File: src/rtl/motor_ctrl_pkg.sv
// Shared definitions for the motor command controller: opcodes, readback map
// and command-word field positions.
package motor_ctrl_pkg;

    typedef enum logic [7:0] {
        OpSetCh    = 8'h00,
        OpRdAddr   = 8'h01,
        OpSetAll   = 8'h02,
        OpClrFault = 8'h03
    } opcode_e;

    localparam logic [7:0] ADDR_STATUS   = 8'h00;
    localparam logic [7:0] ADDR_ENC_BASE = 8'h01;
    localparam logic [7:0] ADDR_MOT_BASE = 8'h80;

    localparam int unsigned OPC_LSB = 24;
    localparam int unsigned OPC_W   = 8;
    localparam int unsigned CH_LSB  = 11;
    localparam int unsigned CH_W    = 8;
    localparam int unsigned RDA_LSB = 0;
    localparam int unsigned RDA_W   = 8;

    // Motor readback word: target in [26:16], effective duty in [10:0].
    function automatic logic [31:0] pack_mot(input logic [10:0] tgt, input logic [10:0] eff);
        pack_mot = {5'b0, tgt, 5'b0, eff};
    endfunction

endpackage

File: src/rtl/pwm_slew_channel.sv
// One PWM channel: commanded target, frame-synchronous slewed effective duty,
// and the registered compare against the shared frame counter.
module pwm_slew_channel #(
    parameter int unsigned PWM_W     = 11,
    parameter int unsigned SLEW_STEP = 0
) (
    input  logic             i_clk,
    input  logic             i_reset,
    input  logic             i_set,
    input  logic [PWM_W-1:0] i_duty,
    input  logic             i_hold,
    input  logic             i_wrap,
    input  logic [PWM_W-1:0] i_frame,
    output logic             o_pwm,
    output logic [PWM_W-1:0] o_target,
    output logic [PWM_W-1:0] o_eff
);

    logic [PWM_W-1:0] r_target;
    logic [PWM_W-1:0] r_eff;
    logic             r_pwm;
    logic             w_up;
    logic [PWM_W-1:0] w_diff;
    logic [PWM_W-1:0] w_step;
    logic [PWM_W-1:0] w_eff_next;

    always_comb begin
        w_up       = r_target > r_eff;
        w_diff     = w_up ? (r_target - r_eff) : (r_eff - r_target);
        w_step     = (32'(w_diff) > SLEW_STEP) ? PWM_W'(SLEW_STEP) : w_diff;
        w_eff_next = r_target;
        // Step never exceeds the remaining distance, so no overshoot/underflow.
        if (SLEW_STEP != 0) begin
            if (w_up) w_eff_next = r_eff + w_step;
            else      w_eff_next = r_eff - w_step;
        end
    end

    always_ff @(posedge i_clk) begin
        if (i_reset) begin
            r_target <= '0;
            r_eff    <= '0;
            r_pwm    <= 1'b0;
        end else if (i_hold) begin
            r_target <= '0;
            r_eff    <= '0;
            r_pwm    <= 1'b0;
        end else begin
            if (i_set)  r_target <= i_duty;
            if (i_wrap) r_eff    <= w_eff_next;
            r_pwm <= i_frame < r_eff;
        end
    end

    assign o_pwm    = r_pwm;
    assign o_target = r_target;
    assign o_eff    = r_eff;

endmodule

File: src/rtl/motor_cmd_ctrl.sv
// Command-driven multi-channel PWM motor controller with watchdog, error
// counting and a registered readback port.
module motor_cmd_ctrl
    import motor_ctrl_pkg::*;
#(
    parameter int unsigned NUM_CH     = 6,
    parameter int unsigned PWM_W      = 11,
    parameter int unsigned NUM_ENC    = 1,
    parameter int unsigned SLEW_STEP  = 0,
    parameter int unsigned WDT_CYCLES = 50_000_000
) (
    input  logic                     CLK_50,
    input  logic                     reset,
    input  logic                     cmd_valid,
    input  logic [31:0]              cmd_word,
    input  logic [NUM_ENC-1:0][15:0] enc_count,
    input  logic [NUM_ENC-1:0]       enc_dir,
    output logic [NUM_CH-1:0]        pwm_out,
    output logic [31:0]              rsp_word,
    output logic                     fault
);

    localparam int unsigned WDT_W    = $clog2(WDT_CYCLES + 1);
    localparam int unsigned MOT_RD_N = (NUM_CH > 128) ? 128 : NUM_CH;

    logic [PWM_W-1:0] r_frame;
    logic [WDT_W-1:0] r_wdt;
    logic             r_fault;
    logic [7:0]       r_err;
    logic [7:0]       r_rd_addr;
    logic [31:0]      r_last_cmd;
    logic [31:0]      r_rsp;

    opcode_e          w_opcode;
    logic [CH_W-1:0]  w_ch;
    logic [PWM_W-1:0] w_duty;
    logic             w_ch_ok;
    logic             w_set_one, w_set_all, w_clr, w_rd_wr, w_err;
    logic [WDT_W-1:0] w_wdt_d;
    logic             w_trip, w_hold, w_wrap;
    logic [31:0]      w_rsp;
    logic [PWM_W-1:0] w_tgt [NUM_CH];
    logic [PWM_W-1:0] w_eff [NUM_CH];

    assign w_opcode = opcode_e'(cmd_word[OPC_LSB +: OPC_W]);
    assign w_ch     = cmd_word[CH_LSB +: CH_W];
    assign w_duty   = cmd_word[PWM_W-1:0];
    assign w_ch_ok  = {24'b0, w_ch} < NUM_CH;
    assign w_wrap   = r_frame == '1;

    always_comb begin
        w_set_one = 1'b0;
        w_set_all = 1'b0;
        w_clr     = 1'b0;
        w_rd_wr   = 1'b0;
        w_err     = 1'b0;
        // Set commands are silently dropped while faulted, not counted as errors.
        if (cmd_valid) begin
            case (w_opcode)
                OpSetCh: begin
                    if (!r_fault) begin
                        if (w_ch_ok) w_set_one = 1'b1;
                        else         w_err     = 1'b1;
                    end
                end
                OpRdAddr:   w_rd_wr   = 1'b1;
                OpSetAll:   w_set_all = !r_fault;
                OpClrFault: w_clr     = 1'b1;
                default:    w_err     = 1'b1;
            endcase
        end
    end

    // Saturating watchdog; any command restarts it, so a coincident command wins over a trip.
    always_comb begin
        w_wdt_d = r_wdt;
        if (cmd_valid)                               w_wdt_d = '0;
        else if (r_wdt != WDT_W'(WDT_CYCLES))        w_wdt_d = r_wdt + WDT_W'(1);
        w_trip = !r_fault && (w_wdt_d == WDT_W'(WDT_CYCLES));
        w_hold = r_fault || w_trip;
    end

    always_comb begin
        w_rsp = r_last_cmd;
        if (r_rd_addr == ADDR_STATUS) w_rsp = {r_err, 23'b0, r_fault};
        for (int unsigned e = 0; e < NUM_ENC; e++) begin
            if (r_rd_addr == ADDR_ENC_BASE + 8'(e)) w_rsp = {15'b0, enc_dir[e], enc_count[e]};
        end
        for (int unsigned m = 0; m < MOT_RD_N; m++) begin
            if (r_rd_addr == ADDR_MOT_BASE + 8'(m)) w_rsp = pack_mot(11'(w_tgt[m]), 11'(w_eff[m]));
        end
    end

    always_ff @(posedge CLK_50) begin
        if (reset) begin
            r_frame    <= '0;
            r_wdt      <= '0;
            r_fault    <= 1'b0;
            r_err      <= '0;
            r_rd_addr  <= '0;
            r_last_cmd <= '0;
            r_rsp      <= '0;
        end else begin
            r_frame <= r_frame + PWM_W'(1);
            r_wdt   <= w_wdt_d;
            if (w_clr)       r_fault <= 1'b0;
            else if (w_trip) r_fault <= 1'b1;
            if (w_err && r_err != 8'hFF) r_err <= r_err + 8'd1;
            if (w_rd_wr)   r_rd_addr  <= cmd_word[RDA_LSB +: RDA_W];
            if (cmd_valid) r_last_cmd <= cmd_word;
            r_rsp <= w_rsp;
        end
    end

    for (genvar i = 0; i < NUM_CH; i++) begin : g_ch
        pwm_slew_channel #(
            .PWM_W    (PWM_W),
            .SLEW_STEP(SLEW_STEP)
        ) u_ch (
            .i_clk   (CLK_50),
            .i_reset (reset),
            .i_set   (w_set_all || (w_set_one && (w_ch == 8'(i)))),
            .i_duty  (w_duty),
            .i_hold  (w_hold),
            .i_wrap  (w_wrap),
            .i_frame (r_frame),
            .o_pwm   (pwm_out[i]),
            .o_target(w_tgt[i]),
            .o_eff   (w_eff[i])
        );
    end

    assign rsp_word = r_rsp;
    assign fault    = r_fault;

endmodule

File: config.mk
export PLATFORM = asap7
export DESIGN_NAME = motor_cmd_ctrl
export DESIGN_NICKNAME = d
export VERILOG_FILES = /design/src/rtl/motor_ctrl_pkg.sv /design/src/rtl/pwm_slew_channel.sv /design/src/rtl/motor_cmd_ctrl.sv
export SDC_FILE = /design/constraint.sdc
export NUM_CORES = 1
export LEC_CHECK = 0
export ABC_AREA = 1
export BUFFER_PORTS_ARGS = -buffer_cell BUFx2_ASAP7_75t_R
export CAP_MARGIN = 20
export CORE_ASPECT_RATIO = 1.1
export CORE_MARGIN = 1
export CORE_UTILIZATION = 45
export CORNER = WC
export CTS_BUF_LIST = BUFx4_ASAP7_75t_R BUFx8_ASAP7_75t_R BUFx16f_ASAP7_75t_R
export DETAILED_ROUTE_END_ITERATION = 16
export GPL_TIMING_DRIVEN = 0
export PLACE_DENSITY = 0.68
export RECOVER_POWER = 25
export SETUP_SLACK_MARGIN = 40.0
export SYNTH_ARGS = -nofsm -noshare
export SYNTH_HDL_FRONTEND = slang
export SYNTH_SLANG_ARGS = --single-unit
export TNS_END_PERCENT = 5
File: constraint.sdc
# times in ps, capacitances in fF
create_clock -name CLK_50 -period 540 [get_ports CLK_50]
set_input_delay 54 -clock CLK_50 [delete_from_list [all_inputs] [get_ports CLK_50]]
set_output_delay 54 -clock CLK_50 [all_outputs]
set_load 1 [all_outputs]
File: asap7_excerpts/config.mk
# Excerpt of asap7/config.mk
# The design's config.mk overrides what is set with ?=.
export DONT_USE_CELLS          = *x1p*_ASAP7* *xp*_ASAP7*
export DONT_USE_CELLS          += SDF* ICG*
export PLACE_DENSITY ?= 0.60
export MIN_ROUTING_LAYER       ?= M2
export MIN_CLK_ROUTING_LAYER   ?= M4
export MAX_ROUTING_LAYER       ?= M7
File: asap7_excerpts/tech.lef
# Excerpt of asap7/lef/asap7_tech_1x_201209.lef
LAYER M2
  TYPE ROUTING ;
  DIRECTION HORIZONTAL ;
  WIDTH 0.018 ;
  PITCH 0.045 0.036 ;
END M2
LAYER M3
  TYPE ROUTING ;
  DIRECTION VERTICAL ;
  PITCH 0.036 ;
  WIDTH 0.018 ;
END M3
LAYER M4
  TYPE ROUTING ;
  DIRECTION HORIZONTAL ;
  PITCH 0.048 ;
  WIDTH 0.024 ;
END M4
LAYER M5
  TYPE ROUTING ;
  DIRECTION VERTICAL ;
  PITCH 0.048 ;
  WIDTH 0.024 ;
END M5
LAYER M6
  TYPE ROUTING ;
  DIRECTION HORIZONTAL ;
  PITCH 0.064 ;
  WIDTH 0.032 ;
END M6
LAYER M7
  TYPE ROUTING ;
  DIRECTION VERTICAL ;
  PITCH 0.064 ;
  WIDTH 0.032 ;
  TYPE ROUTING ;
  DIRECTION VERTICAL ;
END M7
# Excerpt of asap7/lef/asap7sc7p5t_28_R_1x_220121a.lef
SITE asap7sc7p5t
  CLASS CORE ;
  SIZE 0.054 BY 0.270 ;
END asap7sc7p5t
File: asap7_excerpts/setRC.tcl
# Excerpt of asap7/setRC.tcl
# Resistance in kohm and capacitance in fF, per um of wire. Final timing uses extracted values instead.
set_layer_rc -layer M2 -resistance 4.62311E-02 -capacitance 1.84542E-01
set_layer_rc -layer M3 -resistance 3.63251E-02 -capacitance 1.53955E-01
set_layer_rc -layer M4 -resistance 2.03083E-02 -capacitance 1.89434E-01
set_layer_rc -layer M5 -resistance 1.93005E-02 -capacitance 1.71593E-01
set_layer_rc -layer M6 -resistance 1.18619E-02 -capacitance 1.76146E-01
set_layer_rc -layer M7 -resistance 1.25311E-02 -capacitance 1.47030E-01
set_wire_rc -signal -resistance 3.23151E-02 -capacitance 1.73323E-01
set_wire_rc -clock -resistance 5.13971E-02 -capacitance 1.44549E-01
File: asap7_excerpts/cells.lib
/* An excerpt, not the whole library; the values are those that the flow read. It holds, for a
   selection of cell families, the type with the most total area after synthesis of run 1. It also
   covers part of the worst setup path after synthesis of run 1. Some of that path's arcs have their
   delay table, with only the index points near the path's slews and loads. All files have the units
   and conditions of the first. Everything else is left out. */
/* asap7/lib/NLDM/asap7sc7p5t_AO_RVT_SS_nldm_211120.lib.gz */
library (asap7sc7p5t_AO_RVT_SS_nldm_211120) {
  delay_model : table_lookup;
  capacitive_load_unit (1,ff);
  leakage_power_unit : "1pW";
  time_unit : "1ps";
  voltage_unit : "1V";
  nom_temperature : 100;
  nom_voltage : 0.63;
  operating_conditions (PVT_0P63V_100C) {
    process : 1;
    temperature : 100;
    voltage : 0.63;
  }
  lu_table_template (delay_template_7x7_x1) {
    variable_1 : input_net_transition;
    variable_2 : total_output_net_capacitance;
  }
  cell (AOI21x1_ASAP7_75t_R) {
    area : 0.11664;
    leakage_power () {
      value : 1808.77;
    }
    pin (Y) {
      direction : output;
      function : "(!A1 * !B) + (!A2 * !B)";
      timing () {
        related_pin : "A2";
        timing_sense : negative_unate;
        timing_type : combinational;
        cell_fall (delay_template_7x7_x1) {
          index_1 ("40, 80");
          index_2 ("0.72, 1.44");
          values ( \
            "18.6395, 22.541", \
            "24.4208, 29.4276" \
          );
        }
      }
    }
    pin (A1) {
      direction : input;
      capacitance : 1.02945;
    }
    pin (A2) {
      direction : input;
      capacitance : 0.885352;
    }
    pin (B) {
      direction : input;
      capacitance : 1.06635;
    }
  }
}
/* asap7/lib/NLDM/asap7sc7p5t_INVBUF_RVT_SS_nldm_220122.lib.gz */
library (asap7sc7p5t_INVBUF_RVT_SS_nldm_211120) {
  lu_table_template (delay_template_7x7_x1) {
    variable_1 : input_net_transition;
    variable_2 : total_output_net_capacitance;
  }
  cell (BUFx3_ASAP7_75t_R) {
    area : 0.08748;
    pin (Y) {
      direction : output;
      function : "A";
      timing () {
        related_pin : "A";
        timing_sense : positive_unate;
        timing_type : combinational;
        cell_rise (delay_template_7x7_x1) {
          index_1 ("20, 40");
          index_2 ("5.76, 11.52, 23.04");
          values ( \
            "37.5719, 50.2205, 75.0318", \
            "44.2903, 56.9299, 81.7746" \
          );
        }
      }
    }
    pin (A) {
      direction : input;
      capacitance : 0.587707;
    }
  }
}
/* asap7/lib/NLDM/asap7sc7p5t_SEQ_RVT_SS_nldm_220123.lib */
library (asap7sc7p5t_SEQ_RVT_SS_nldm_220123) {
  lu_table_template (delay_template_7x7) {
    variable_1 : input_net_transition;
    variable_2 : total_output_net_capacitance;
  }
  cell (DFFHQNx1_ASAP7_75t_R) {
    area : 0.2916;
    leakage_power () {
      value : 3148.24;
    }
    pin (QN) {
      direction : output;
      function : "IQN";
      timing () {
        related_pin : "CLK";
        timing_sense : non_unate;
        timing_type : rising_edge;
        cell_fall (delay_template_7x7) {
          index_1 ("5, 10, 20");
          index_2 ("2.88, 5.76");
          values ( \
            "90.3294, 109.369", \
            "92.1511, 111.196", \
            "95.7604, 114.813" \
          );
        }
      }
    }
    pin (CLK) {
      direction : input;
      capacitance : 0.446638;
    }
    pin (D) {
      direction : input;
      capacitance : 0.524726;
    }
    ff (IQN,IQNN) {
      clocked_on : "CLK";
      next_state : "!D";
    }
  }
}
/* asap7/lib/NLDM/asap7sc7p5t_SIMPLE_RVT_SS_nldm_211120.lib.gz */
library (asap7sc7p5t_SIMPLE_RVT_SS_nldm_211120) {
  lu_table_template (delay_template_7x7_x1) {
    variable_1 : input_net_transition;
    variable_2 : total_output_net_capacitance;
  }
  cell (AND2x2_ASAP7_75t_R) {
    area : 0.08748;
    pin (Y) {
      direction : output;
      function : "(A * B)";
      timing () {
        related_pin : "B";
        timing_sense : positive_unate;
        timing_type : combinational;
        cell_rise (delay_template_7x7_x1) {
          index_1 ("40, 80");
          index_2 ("1.44, 2.88, 5.76");
          values ( \
            "39.1545, 44.7979, 54.791", \
            "48.3686, 54.1786, 64.3634" \
          );
        }
      }
    }
    pin (A) {
      direction : input;
      capacitance : 0.447496;
    }
    pin (B) {
      direction : input;
      capacitance : 0.490388;
    }
  }
  cell (AND3x1_ASAP7_75t_R) {
    area : 0.08748;
    pin (Y) {
      direction : output;
      function : "(A * B * C)";
      timing () {
        related_pin : "A";
        timing_sense : positive_unate;
        timing_type : combinational;
        cell_rise (delay_template_7x7_x1) {
          index_1 ("40, 80");
          index_2 ("0.72, 1.44, 2.88");
          values ( \
            "42.2451, 48.0964, 58.3239", \
            "51.2541, 57.2655, 67.7861" \
          );
        }
      }
    }
    pin (A) {
      direction : input;
      capacitance : 0.548668;
    }
    pin (B) {
      direction : input;
      capacitance : 0.511133;
    }
    pin (C) {
      direction : input;
      capacitance : 0.510343;
    }
  }
  cell (NAND2x1_ASAP7_75t_R) {
    area : 0.08748;
    pin (Y) {
      direction : output;
      function : "(!A) + (!B)";
      timing () {
        related_pin : "B";
        timing_sense : negative_unate;
        timing_type : combinational;
        cell_fall (delay_template_7x7_x1) {
          index_1 ("10, 20, 40, 80");
          index_2 ("1.44, 2.88");
          values ( \
            "13.9157, 20.2713", \
            "17.3212, 23.6727", \
            "22.6604, 30.5918", \
            "29.4689, 40.4363" \
          );
        }
      }
    }
    pin (A) {
      direction : input;
      capacitance : 0.924899;
    }
    pin (B) {
      direction : input;
      capacitance : 0.924444;
    }
  }
  cell (NOR2x1_ASAP7_75t_R) {
    area : 0.08748;
    pin (Y) {
      direction : output;
      function : "(!A * !B)";
      timing () {
        related_pin : "B";
        timing_sense : negative_unate;
        timing_type : combinational;
        cell_rise (delay_template_7x7_x1) {
          index_1 ("20, 40, 80");
          index_2 ("1.44, 2.88");
          values ( \
            "21.2471, 30.6211", \
            "26.8619, 36.9603", \
            "33.7926, 47.462" \
          );
        }
      }
    }
    pin (A) {
      direction : input;
      capacitance : 0.940205;
    }
    pin (B) {
      direction : input;
      capacitance : 0.955654;
    }
  }
  cell (NOR3x1_ASAP7_75t_R) {
    area : 0.16038;
    leakage_power () {
      value : 1710.42;
    }
    pin (Y) {
      direction : output;
      function : "(!A * !B * !C)";
    }
    pin (A) {
      direction : input;
      capacitance : 1.23665;
    }
    pin (B) {
      direction : input;
      capacitance : 1.19875;
    }
    pin (C) {
      direction : input;
      capacitance : 1.15363;
    }
  }
}
# The excerpt's cells in the synthesized netlist of run 1
# synth_cells_by_type
cell_type,n,area_um2
DFFHQNx1,256,74.650
AOI21x1,267,31.143
NOR3x1,148,23.736
NOR2x1,202,17.671
NAND2x1,120,10.498
AND2x2,56,4.899
AND3x1,26,2.274
BUFx3,14,1.225
types not in the excerpt (26),745,63.598
total,1834,229.693

# Cell delays on the worst setup path before layout of run 1
# OpenSTA, ideal clock, no wires.
# synth_launch
kind,flip-flop to flip-flop
launch_clock_arrival_ps,0.0
# synth_path_arcs
cell_type,pins,edges,input_slew_ps,load_cap_fF,arc_delay_ps,t_out_ps
DFFHQNx1,CLK->QN,rise->fall,0.0,3.02,89.4,89.4
NOR2x1,A->Y,fall->rise,56.3,2.54,38.4,127.8
AND3x1,A->Y,rise->rise,51.6,2.54,58.6,186.4
AND3x1,A->Y,rise->rise,45.2,2.54,57.1,243.6
AND3x1,A->Y,rise->rise,45.8,1.88,52.6,296.1
NAND2x1,B->Y,rise->fall,38.2,2.38,27.3,323.4
NOR2x1,B->Y,fall->rise,43.1,2.60,35.7,359.1
AND2x2,B->Y,rise->rise,49.6,2.47,45.4,404.5
BUFx4f,A->Y,rise->rise,27.7,7.96,40.2,444.8
BUFx3,A->Y,rise->rise,34.2,8.85,49.1,493.9
AOI21x1,A2->Y,rise->fall,48.0,1.15,22.3,516.2
NOR3x1,C->Y,fall->rise,26.1,0.52,21.7,537.8
# synth_path_end
t_arrival_ps,537.8
required_ps,510.1
setup_slack_ps,-27.7

==> parameters.txt, run 1 <==
Parameter                              Value

Outcome
  Status    finished with violations
  Violated checks    negative setup slack

Synth
  Mapped cell area    230 sq um
  Synthesized instance count    1834
  Most used flip-flop cell after synthesis    DFFHQNx1
  Yosys warns    1
  Post-synthesis net count    1886
  Number of synthesized register bits    256
  Avg Inst Size Synth    0.125 sq um
  Number of distinct library cell variants in the gate-level netlist after synthesis    34
  Proportion of synthesized chip area in sequential cells    0.325
  Fraction of registers with async set/reset    0

Critical path
  Dominant cell type by count on the critical path    NOR2x2
  Critical path startpoint category    register
  Count of buffering cells on the critical path with inverters included    3
  Launch instance of the worst register-to-register path    r_wdt[0]
  Critical Path End Type    register
  Reg2Reg Depth    14
  Setup slack, reg-to-reg    -62 ps
  Largest stage delay, worst path    96 ps
  Series of cell instances along the critical path    NOR2x2 -> NAND2x2 -> NOR2x2 -> NAND2x2 -> NOR2x2 -> NOR2x1 -> AND2x2 -> NOR2x1 -> NAND3x1 -> OAI21x1 -> BUFx6f -> BUFx12f -> BUFx12f -> NOR3x1
  Setup Crit Path Kind    reg2reg
  Number of stages on the worst setup path    14
  Critical path arrival    701 ps
  Worst path required time    639 ps
  Crit path max fanout    5
  Reg2Reg Capture Point    g_ch[3].u_ch.o_eff[7]
  Largest delay share family, worst path    simple AND/OR/NAND/NOR gates
  Crit path max-delay cell type    DFFHQNx1

Floorplan
  Initial core utilization    0.455
  X dimension of the die    23.5 um
  # IOs    91
  Die ar.    605 sq um
  Core Footprint    505 sq um
  Chip height    25.7 um
  Cell row count    87

Global route
  Leftover overflow at the end of global routing    0
  Pin count of the biggest net entering global routing    22
  Gr usage total    0.118
  Number of global-route vias before repair    14700
  First-pass GRT wire length    8.81 mm

Route
  Final wirelength    6.10 mm
  Post-detailed-route count of antenna-violating nets    0
  DR vias/cell    7.56
  Total number of vias    16700
  First-pass iteration count of the detailed router    4
  Routed wire length per instance    2.77 um
  Post-route DRC violation count    0
  Starting DRT DRC Count    375

Hold path
  Classification of the worst-slack hold path    in2reg
  Endpoint, Worst Hold    r_last_cmd[25]
  Worst hold path depth    4
  Start point of the worst min-delay path    cmd_word[25]

Clock network
  Clock-pin transition on the worst setup and hold timing paths    23 ps
  Number of sinks driven by the clock tree    256
  Maximum buffer depth of the clock tree    3
  Library cell used as clock root buffer    BUFx8
  Insertion delay to the later sink of the worst-skew pair    128 ps
  Clock tree from TritonCTS    done
  H-tree Lvls    1
  Clock buffer count from CTS    17

Timing
  Post-route fraction of the period consumed by the critical path    1.11
  Hold Fails Final Rpt    0
  Highest Clock Rate    1660 MHz
  Actual slew at the worst max-slew pin    175 ps
  Setup slack of the critical path after layout    -62.0 ps
  Clock tree skew after final layout    13.7 ps
  Hold slack final    7.54 ps
  Post-layout min period    602 ps
  Number of slew-limit violations in the final report    0
  Count of endpoints failing setup in the final report    139
  Headroom to the max-slew limit    0.454
  RSZ-0062 raised after global routing    true
  Fin Setup TNS    -7380 ps

Job
  Max-cap check violation count    0

Pwr
  Maximum vdd drop    2.73 mV
  Pwr dens    3370 nW/um^2
  Final Power    881 uW
  Leakage Power    3.77 uW

Layout
  Fraction of final layout cells with drive strength greater than 1    0.296
  Area Overhead vs Synth    13.8%
  Combined area of the multi-input logic cells    136 sq um
  Final instance area    261 sq um
  Antenna diode instance count    0
  Register area    74.6 sq um
  Number of nets in the final layout    2070
  Number of filler cells placed in the layout    2559

Placed design
  Final Wtd Congestion    0.618
  Worst setup slack before clock tree synthesis    -89.8 ps
  DPL Wire Length    4.85 mm
  Input/output buffers    78
  Placed inst area    241 sq um
synthesized netlist by cell type (3+ instances only):
cell type,n,area (sq um)
AND2x2,56,4.90
AND3x1,26,2.27
AND4x1,13,1.33
AO21x1,77,6.74
AO221x1,12,1.75
AO22x1,13,1.71
AOI21x1,267,31.1
AOI22x1,17,2.48
BUFx2,124,9.04
BUFx3,14,1.22
BUFx4f,10,1.17
DFFHQNx1,256,74.6
INVx1,232,10.1
MAJx2,12,1.57
NAND2x1,120,10.5
NAND3x1,11,1.76
NOR2x1,202,17.7
NOR3x1,148,23.7
OA211x2,25,2.92
OA21x2,94,9.59
OA22x2,8,1.17
OAI21x1,44,5.13
OAI22x1,15,2.19
OR3x1,8,0.700
OR4x1,6,0.612
XNOR2x2,10,1.60
XOR2x2,3,0.481
worst max-delay path by stage:
| stage | startpoint | to |
|---|---|---|
| after floorplan | r_wdt[4] | g_ch[4].u_ch.o_eff[6] |
| after global placement | r_rd_addr[3] | rsp_word[8] |
| after detailed placement | r_rd_addr[3] | rsp_word[8] |
| after CTS | r_wdt[0] | g_ch[3].u_ch.o_target[9] |
| after global routing | r_wdt[0] | g_ch[3].u_ch.o_eff[0] |
| final | r_wdt[0] | g_ch[3].u_ch.o_eff[7] |
repair_timing:
action	in CTS	in global routing
hold buffers	52	1
pin swaps	20	21
endpoints found under the setup margin	180	174
hold endpoints to repair	66	1
cloned	3	7
setup buffers	16	8
gates resized for setup	63	54
area by class of cell:
class / instances / share of cell area
inverter: 232 / 0.0397
timing repair buffer: 165 / 0.0530
buffer: 150 / 0.0555
clock inverter: 5 / 0.00268
clock buffer: 25 / 0.0240
tap: 174 / 0.0194
multi-input combinational: 1196 / 0.520
sequential: 256 / 0.286
sequential cells by signal, indices dropped and copies added, names as in the netlist, 8 cells and up:
name                cells
r_rd_addr               8
rsp_word               32
g_ch.u_ch.o_target     66
g_ch.u_ch.o_eff        66
r_last_cmd             32
r_err                   8
r_wdt                  26
r_frame                11
worst min-delay path, delay by kind of cell:
kind	cells	cell delay (ps)
buffers and inverters	3	81
AOI/OAI and AO/OA	1	19
through the flow:
| step | utilization | std cells |
|---|---|---|
| final | 0.518 | 2203 |
| after global routing | 0.518 | 2203 |
| after CTS | 0.509 | 2187 |
| after detailed placement | 0.478 | 2086 |
| after global placement | 0.478 | 2086 |
| after floorplan | - | 1834 |
power breakdown:
part,internal [uW],switching [uW],leakage [uW]
sequential,448,2.54,0.654
clock,193,166,0.141
combinational,25.8,40.7,2.97
cell families after synthesis:
group,count (synthesis),share of synthesized area
flip-flops,256,0.325
AND/OR/NAND/NOR,596,0.280
AO/OA/AOI/OAI,575,0.284
XOR/XNOR,13,0.00908
buffers and inverters,382,0.0952
adder cells (fa/ha/maj),12,0.00686
cell usage in the layout, fill, tap and decap left out, types with 6 or more instances in the layout:
master | Yosys | layout
OA22x2 | 8 | 8
BUFx6f | 2 | 15
NAND2x1 | 120 | 108
AND2x2 | 56 | 52
OAI22x1 | 15 | 15
OR4x1 | 6 | 6
NOR3x2 | 0 | 9
BUFx16f | 0 | 15
AO21x1 | 77 | 77
NAND2x2 | 2 | 14
BUFx12f | 0 | 21
XNOR2x2 | 10 | 10
AO22x1 | 13 | 13
AOI21x1 | 267 | 267
AO221x1 | 12 | 12
AND4x1 | 13 | 13
OA21x2 | 94 | 94
OA211x2 | 25 | 25
NOR3x1 | 148 | 139
INVx2 | 0 | 12
BUFx2 | 124 | 261
NAND3x1 | 11 | 11
BUFx3 | 14 | 16
NOR2x2 | 1 | 7
INVx1 | 232 | 221
AOI22x1 | 17 | 17
NOR2x1 | 202 | 196
OAI21x1 | 44 | 44
MAJx2 | 12 | 12
OR3x1 | 8 | 8
BUFx8 | 0 | 6
AND3x1 | 26 | 21
DFFHQNx1 | 256 | 256
routing by layer:
layer	vias up	wire length, um	global-route usage
M1	6422	-	-
M2	9155	2180	0.261
M3	954	3200	0.259
M4	129	558	0.0235
M5	0	168	0.0230
M6	0	0	0
M7	-	0	0
Note: power is estimated with default switching activity, not from simulation.
==> run 2: changes to the inputs <==
--- a/config.mk
+++ b/config.mk
@@ -5,17 +5,16 @@
 export SDC_FILE = /design/constraint.sdc
 export NUM_CORES = 1
 export LEC_CHECK = 0
-export ABC_AREA = 1
 export BUFFER_PORTS_ARGS = -buffer_cell BUFx2_ASAP7_75t_R
 export CAP_MARGIN = 20
 export CORE_ASPECT_RATIO = 1.1
 export CORE_MARGIN = 1
-export CORE_UTILIZATION = 45
+export CORE_UTILIZATION = 55
 export CORNER = WC
 export CTS_BUF_LIST = BUFx4_ASAP7_75t_R BUFx8_ASAP7_75t_R BUFx16f_ASAP7_75t_R
 export DETAILED_ROUTE_END_ITERATION = 16
 export GPL_TIMING_DRIVEN = 0
-export PLACE_DENSITY = 0.68
+export PLACE_DENSITY = 0.8
 export RECOVER_POWER = 25
 export SETUP_SLACK_MARGIN = 40.0
 export SYNTH_ARGS = -nofsm -noshare
==> run 2 against run 1 <==
  * The flow still finishes with violations (negative setup slack)
  * Total power fell by 0.90%
  * Sequential power is essentially flat
  * Critical path depth down 1
  * Critical endpoint is now g_ch[3].u_ch.o_target[3]
  * Largest power group unchanged
==> parameters.txt, run 2 <==
Parameter                              Value

Hold path
  Start point of the worst min-delay path    cmd_word[30]
  Classification of the worst-slack hold path    in2reg
  Worst hold path depth    4
  Endpoint, Worst Hold    r_last_cmd[30]

Timing
  Hold Fails Final Rpt    0
  Post-layout min period    764 ps
  Clock tree skew after final layout    13.5 ps
  Number of slew-limit violations in the final report    0
  Headroom to the max-slew limit    0.614
  Actual slew at the worst max-slew pin    124 ps
  Post-route fraction of the period consumed by the critical path    1.42
  Count of endpoints failing setup in the final report    145
  RSZ-0062 raised after global routing    true
  Highest Clock Rate    1310 MHz
  Setup slack of the critical path after layout    -224 ps

Layout
  Most common cell after layout, fill and taps aside    BUFx2
  Final standard cell utilization of the core    0.630
  Fraction of final layout cells with drive strength greater than 1    0.478
  Antenna diode instance count    0
  Number of nets in the final layout    1837
  Most used cells in the layout excluding fill and tap cells    BUFx2 (371), DFFHQNx1 (256), OA211x2 (202), NAND2x1 (201), INVx1 (171)
  Area Overhead vs Synth    13.0%

Global route
  Gr usage total    0.129
  Number of global-route vias before repair    13400
  First-pass GRT wire length    7.24 mm
  Pin count of the biggest net entering global routing    16
  Leftover overflow at the end of global routing    0

Pwr
  Net Switching    189 uW
  Leakage Power    3.42 uW
  Fraction of power consumed by combinational cells    0.071
  Pwr dens    3880 nW/um^2
  Sequential cell fraction of total power    0.519
  Share of total power consumed by net switching    0.216
  Design internal power    681 uW
  Maximum vdd drop    1.54 mV
  Clock network fraction of design power    0.409

Floorplan
  X dimension of the die    20.1 um
  Core Footprint    357 sq um
  Cell row count    73
  Die ar.    442 sq um
  Initial core utilization    0.558
  Chip height    21.9 um
  # IOs    91

Synth
  Yosys warns    1
  Number of synthesized register bits    256
  Area share of the largest cell type after synthesis    0.376
  Avg Inst Size Synth    0.125 sq um
  Synthesized instance count    1585
  Most used flip-flop cell after synthesis    DFFHQNx1
  Commonest cells post-synth    DFFHQNx1 (256), BUFx2 (235), NAND2x1 (203)
  Mapped cell area    199 sq um
  Cell accounting for the most synthesized area    DFFHQNx1
  Dominant cell by count in the synthesized netlist    DFFHQNx1
  Proportion of synthesized chip area in sequential cells    0.376
  Biggest area contributors in the synthesized netlist    DFFHQNx1 (38%), OA211x2 (12%), NAND2x1 (8.9%)
  Fraction of registers with async set/reset    0
  Post-synthesis net count    1637
  Number of distinct library cell variants in the gate-level netlist after synthesis    39

Critical path
  Launch instance of the worst register-to-register path    r_wdt[3]
  Setup slack, reg-to-reg    -224 ps
  Critical path startpoint category    register
  Critical path arrival    908 ps
  Crit path max fanout    10
  Reg2Reg Capture Point    g_ch[3].u_ch.o_target[3]
  Worst setup path startpoint    r_wdt[3]
  Setup Crit Path Kind    reg2reg
  Worst path required time    684 ps
  Reg2Reg Depth    13
  Critical Path End Type    register

Clock network
  Clock tree from TritonCTS    done
  Library cell used as clock root buffer    BUFx4
  Clock-pin transition on the worst setup and hold timing paths    24 ps
  H-tree Lvls    1
  Insertion delay to the later sink of the worst-skew pair    157 ps
  Clock buffer count from CTS    31
  Number of sinks driven by the clock tree    256
  Maximum buffer depth of the clock tree    3

Placed design
  Worst setup slack before clock tree synthesis    -267 ps
  DPL Wire Length    3.71 mm
  Final Wtd Congestion    0.594
  Input/output buffers    90

Route
  First-pass iteration count of the detailed router    4
  Post-route DRC violation count    0
  Starting DRT DRC Count    451
  Final wirelength    4.88 mm
  Total M3 wirelength after detailed routing    2.47 mm
  DR vias/cell    7.78
  Routed wire length per instance    2.51 um
  DR WL M4    562 um
  M2 Wirelength    1.68 mm
  Post-detailed-route count of antenna-violating nets    0
  Total number of vias    15200

Job
  Max-cap check violation count    0

Outcome
  Status    finished with violations
  Violated checks    negative setup slack
run 2: cell types whose count changed in the layout (fill, tap and decap cells not counted), sizes merged, moves of 23 or more:
cell,previous run,this run
AO21,77,48
AOI21,267,2
BUF,340,494
INV,236,177
NAND2,122,203
NOR2,203,15
NOR3,148,6
OA21,94,33
OA211,25,202
OAI21,44,21
OR3,8,43
run 2: cell type report:
type | instances | area, sq um
Fill cell | 1770 | 132
Multi-Input combinational cell | 876 | 95.3
Sequential cell | 256 | 74.6
Buffer | 281 | 23.2
Timing Repair Buffer | 167 | 12.2
Inverter | 172 | 7.55
Clock buffer | 46 | 7.25
Tap cell | 146 | 4.26
Clock inverter | 5 | 0.350
run 2: what timing repair did:
action                                  in CTS  in global routing
hold buffers                                52                 10
hold endpoints to repair                    76                 23
setup buffers                               11                  4
pin swaps                                   32                 13
endpoints found under the setup margin     178                171
gates resized for setup                     67                  3
run 2: critical path: stages (launching register included):
cell and delay (ps):
DFFHQNx1 84, OR5x1 77, BUFx3 33, OR4x1 59, BUFx6f 36, OR3x1 54, XNOR2x2 47, OR5x1 75
OR4x1 66, AND3x4 57, BUFx12f 34, BUFx6f 34, OA211x2 57, BUFx2 30
run 2: worst max path at each step:
stage	to	slack, ps	cells past startpoint
3_5_place_dp	g_ch[3].u_ch.o_eff[10]	-267	13
5_1_grt	g_ch[2].u_ch.o_eff[0]	-230	13
4_1_cts	g_ch[0].u_ch.o_eff[9]	-220	13
3_3_place_gp	g_ch[2].u_ch.o_target[10]	-265	13
6_report	g_ch[3].u_ch.o_target[3]	-224	13
2_1_floorplan	g_ch[0].u_ch.o_eff[10]	-209	13
run 2: per-layer routing:
layer,vias to the layer above,track usage,share of wire
M2,8174,0.285,0.34
M3,1130,0.281,0.51
M1,5730,-,-
M5,0,0.0331,0.035
M7,-,0,0
M4,137,0.0261,0.12
M6,0,0,0
run 2: cells by family after synthesis:
group,count (synthesis),synth area share
buf+inv,453,0.147
simple gates,423,0.194
compound gates,416,0.256
flops,256,0.376
fa+ha+maj,20,0.0132
xor+xnor,17,0.0138
run 2: through the flow:
stage                     instance area (sq um)  hold slack (ps)  instances  setup TNS (ps)  power, uW
after floorplan                             199             71.2       1585          -27596        506
after global placement                      210             95.2       1821          -35377        522
after detailed placement                    210             95.4       1821          -35897        523
after CTS                                   224            0.139       1935          -28977        871
after global routing                        225             2.24       1949          -30522        890
final                                       225             9.54       1949          -29563        873
run 2: power by group through the flow:
stage | registers (uW) | logic, uW | clock network, uW
after global routing | 453 | 64.3 | 372
after CTS | 453 | 60.5 | 358
after detailed placement | 469 | 54.2 | 0
after global placement | 468 | 53.7 | 0
final | 453 | 62.2 | 357
after floorplan | 468 | 37.9 | 0
==> run 3: changes to the inputs <==
--- a/config.mk
+++ b/config.mk
@@ -13,7 +13,6 @@
 export CORNER = WC
 export CTS_BUF_LIST = BUFx4_ASAP7_75t_R BUFx8_ASAP7_75t_R BUFx16f_ASAP7_75t_R
 export DETAILED_ROUTE_END_ITERATION = 16
-export GPL_TIMING_DRIVEN = 0
 export PLACE_DENSITY = 0.8
 export RECOVER_POWER = 25
 export SETUP_SLACK_MARGIN = 40.0
==> run 3 against run 2 <==
  * The run ends with max-slew violations, negative setup slack unresolved
  * Clock-buffer cell count increased by 8
  * Combinational power is 6.9% lower
  * Cell count is 6.6% lower
  * Register-to-register slack better by 62 ps
  * Critical endpoint is now g_ch[0].u_ch.o_target[8]
==> parameters.txt, run 3 (synthesized netlist as in run 2, its figures left out) <==
Parameter                              Value

Clock network
  Number of sinks driven by the clock tree    256
  Clock-pin transition on the worst setup and hold timing paths    25 ps
  Clock tree from TritonCTS    done
  Library cell used as clock root buffer    BUFx4
  Clock buffer count from CTS    30
  H-tree Lvls    1
  Insertion delay to the later sink of the worst-skew pair    154 ps
  Maximum buffer depth of the clock tree    3

Route
  Starting DRT DRC Count    395
  Total number of vias    14400
  Post-route DRC violation count    0
  First-pass iteration count of the detailed router    4
  Final wirelength    4.47 mm
  Routed wire length per instance    2.45 um
  DR vias/cell    7.90
  Post-detailed-route count of antenna-violating nets    0

Layout
  Most used cells in the layout excluding fill and tap cells    BUFx2 (283), DFFHQNx1 (256), NAND2x1 (203), OA211x2 (202), INVx1 (170)
  Final standard cell utilization of the core    0.605
  Final instance area    216 sq um
  Number of nets in the final layout    1704
  Most common cell after layout, fill and taps aside    BUFx2
  Area Overhead vs Synth    8.59%
  Fraction of final layout cells with drive strength greater than 1    0.442
  Antenna diode instance count    0

Critical path
  Critical Path End Type    register
  Setup Crit Path Kind    reg2reg
  Crit path capture    g_ch[0].u_ch.o_target[8]
  Setup slack, reg-to-reg    -162 ps
  Worst path required time    680 ps
  Critical path arrival    842 ps
  Crit path max fanout    39
  Reg2Reg Capture Point    g_ch[0].u_ch.o_target[8]
  Reg2Reg Depth    10
  Launch instance of the worst register-to-register path    r_wdt[4]
  Worst setup path startpoint    r_wdt[4]
  Critical path startpoint category    register

Floorplan
  X dimension of the die    20.1 um
  # IOs    91
  Initial core utilization    0.558
  Core Footprint    357 sq um
  Chip height    21.9 um
  Cell row count    73
  Die ar.    442 sq um

Placed design
  DPL Wire Length    3.19 mm
  Worst setup slack before clock tree synthesis    -148 ps
  Final Wtd Congestion    0.591
  Input/output buffers    90
  Placed inst area    199 sq um

Timing
  Hold Fails Final Rpt    0
  Setup slack of the critical path after layout    -162 ps
  Clock tree skew after final layout    15.0 ps
  Post-route fraction of the period consumed by the critical path    1.30
  Post-layout min period    702 ps
  Count of endpoints failing setup in the final report    139
  Headroom to the max-slew limit    -0.310
  Number of slew-limit violations in the final report    59
  RSZ-0062 raised after global routing    true
  Highest Clock Rate    1420 MHz
  Hold slack final    9.37 ps
  Actual slew at the worst max-slew pin    419 ps

Global route
  First-pass GRT wire length    6.75 mm
  Gr usage total    0.118
  Pin count of the biggest net entering global routing    68
  Leftover overflow at the end of global routing    0
  Number of global-route vias before repair    12900

Outcome
  Violated checks    max-slew violations, negative setup slack
  Status    finished with violations

Pwr
  Pwr dens    4190 nW/um^2
  Maximum vdd drop    1.79 mV
  Leakage Power    3.11 uW

Hold path
  Classification of the worst-slack hold path    in2reg

Job
  Max-cap check violation count    0
==> run 3: metrics by stage <==
stage / TNS [ps] / total power, uW / instances
4_1_cts: -20541 / 902 / 1811
6_report: -21110 / 904 / 1821
3_3_place_gp: -18766 / 514 / 1668
3_5_place_dp: -19167 / 514 / 1668
2_1_floorplan: -27596 / 506 / 1585
5_1_grt: -23111 / 922 / 1821
==> run 3: worst max-delay path: stages (launching register included) <==
cell	delay, ps
DFFHQNx1	81
OR5x1	80
OR4x1	73
BUFx6f	40
OA31x2	38
OR4x1	60
OR5x1	73
OR4x1	69
AND3x4	61
BUFx12f	38
OA211x2	66
==> run 3: where the power goes <==
group	total (uW)	switching (uW)	internal, uW
logic	57.9	27.5	28.1
clock network	394	155	238
registers	453	3.79	449
==> run 3: layout make-up <==
type / count / area [sq um]
inverters: 172 / 7.55
well taps: 146 / 4.26
clock inverters: 1 / 0.0583
clock buffers: 54 / 8.65
repair buffers: 316 / 25.0
multi-input cells: 876 / 95.7
flip-flops and latches: 256 / 74.6
fillers: 1648 / 141
==> run 3: what timing repair did <==
item,CTS,global route
setup buffers,0,2
setup endpoints to repair,162,164
hold buffers,88,8
endpoints found under the hold margin,115,8
pin swaps,64,85
gates resized for setup,27,11
==> run 3: worst min-delay path by stage <==
stage	start	endpoint	slack (ps)	cells after the start
global placement	r_err[7]	rsp_word[31]	92	1
detailed placement	r_err[7]	rsp_word[31]	93	1
global route	enc_count[14]	rsp_word[14]	2	5
floorplan	cmd_valid	r_wdt[23]	71	2
finish	cmd_valid	r_wdt[7]	9	5
CTS	cmd_word[15]	r_last_cmd[15]	0.4	4
==> run 3: routing by layer <==
metal | global-route usage | wire length [um] | up-vias
M7 | 0 | 0 | -
M6 | 0 | 0 | 0
M5 | 0.0325 | 166 | 0
M4 | 0.0235 | 439 | 130
M3 | 0.262 | 2340 | 915
M2 | 0.252 | 1520 | 7868
M1 | - | - | 5468
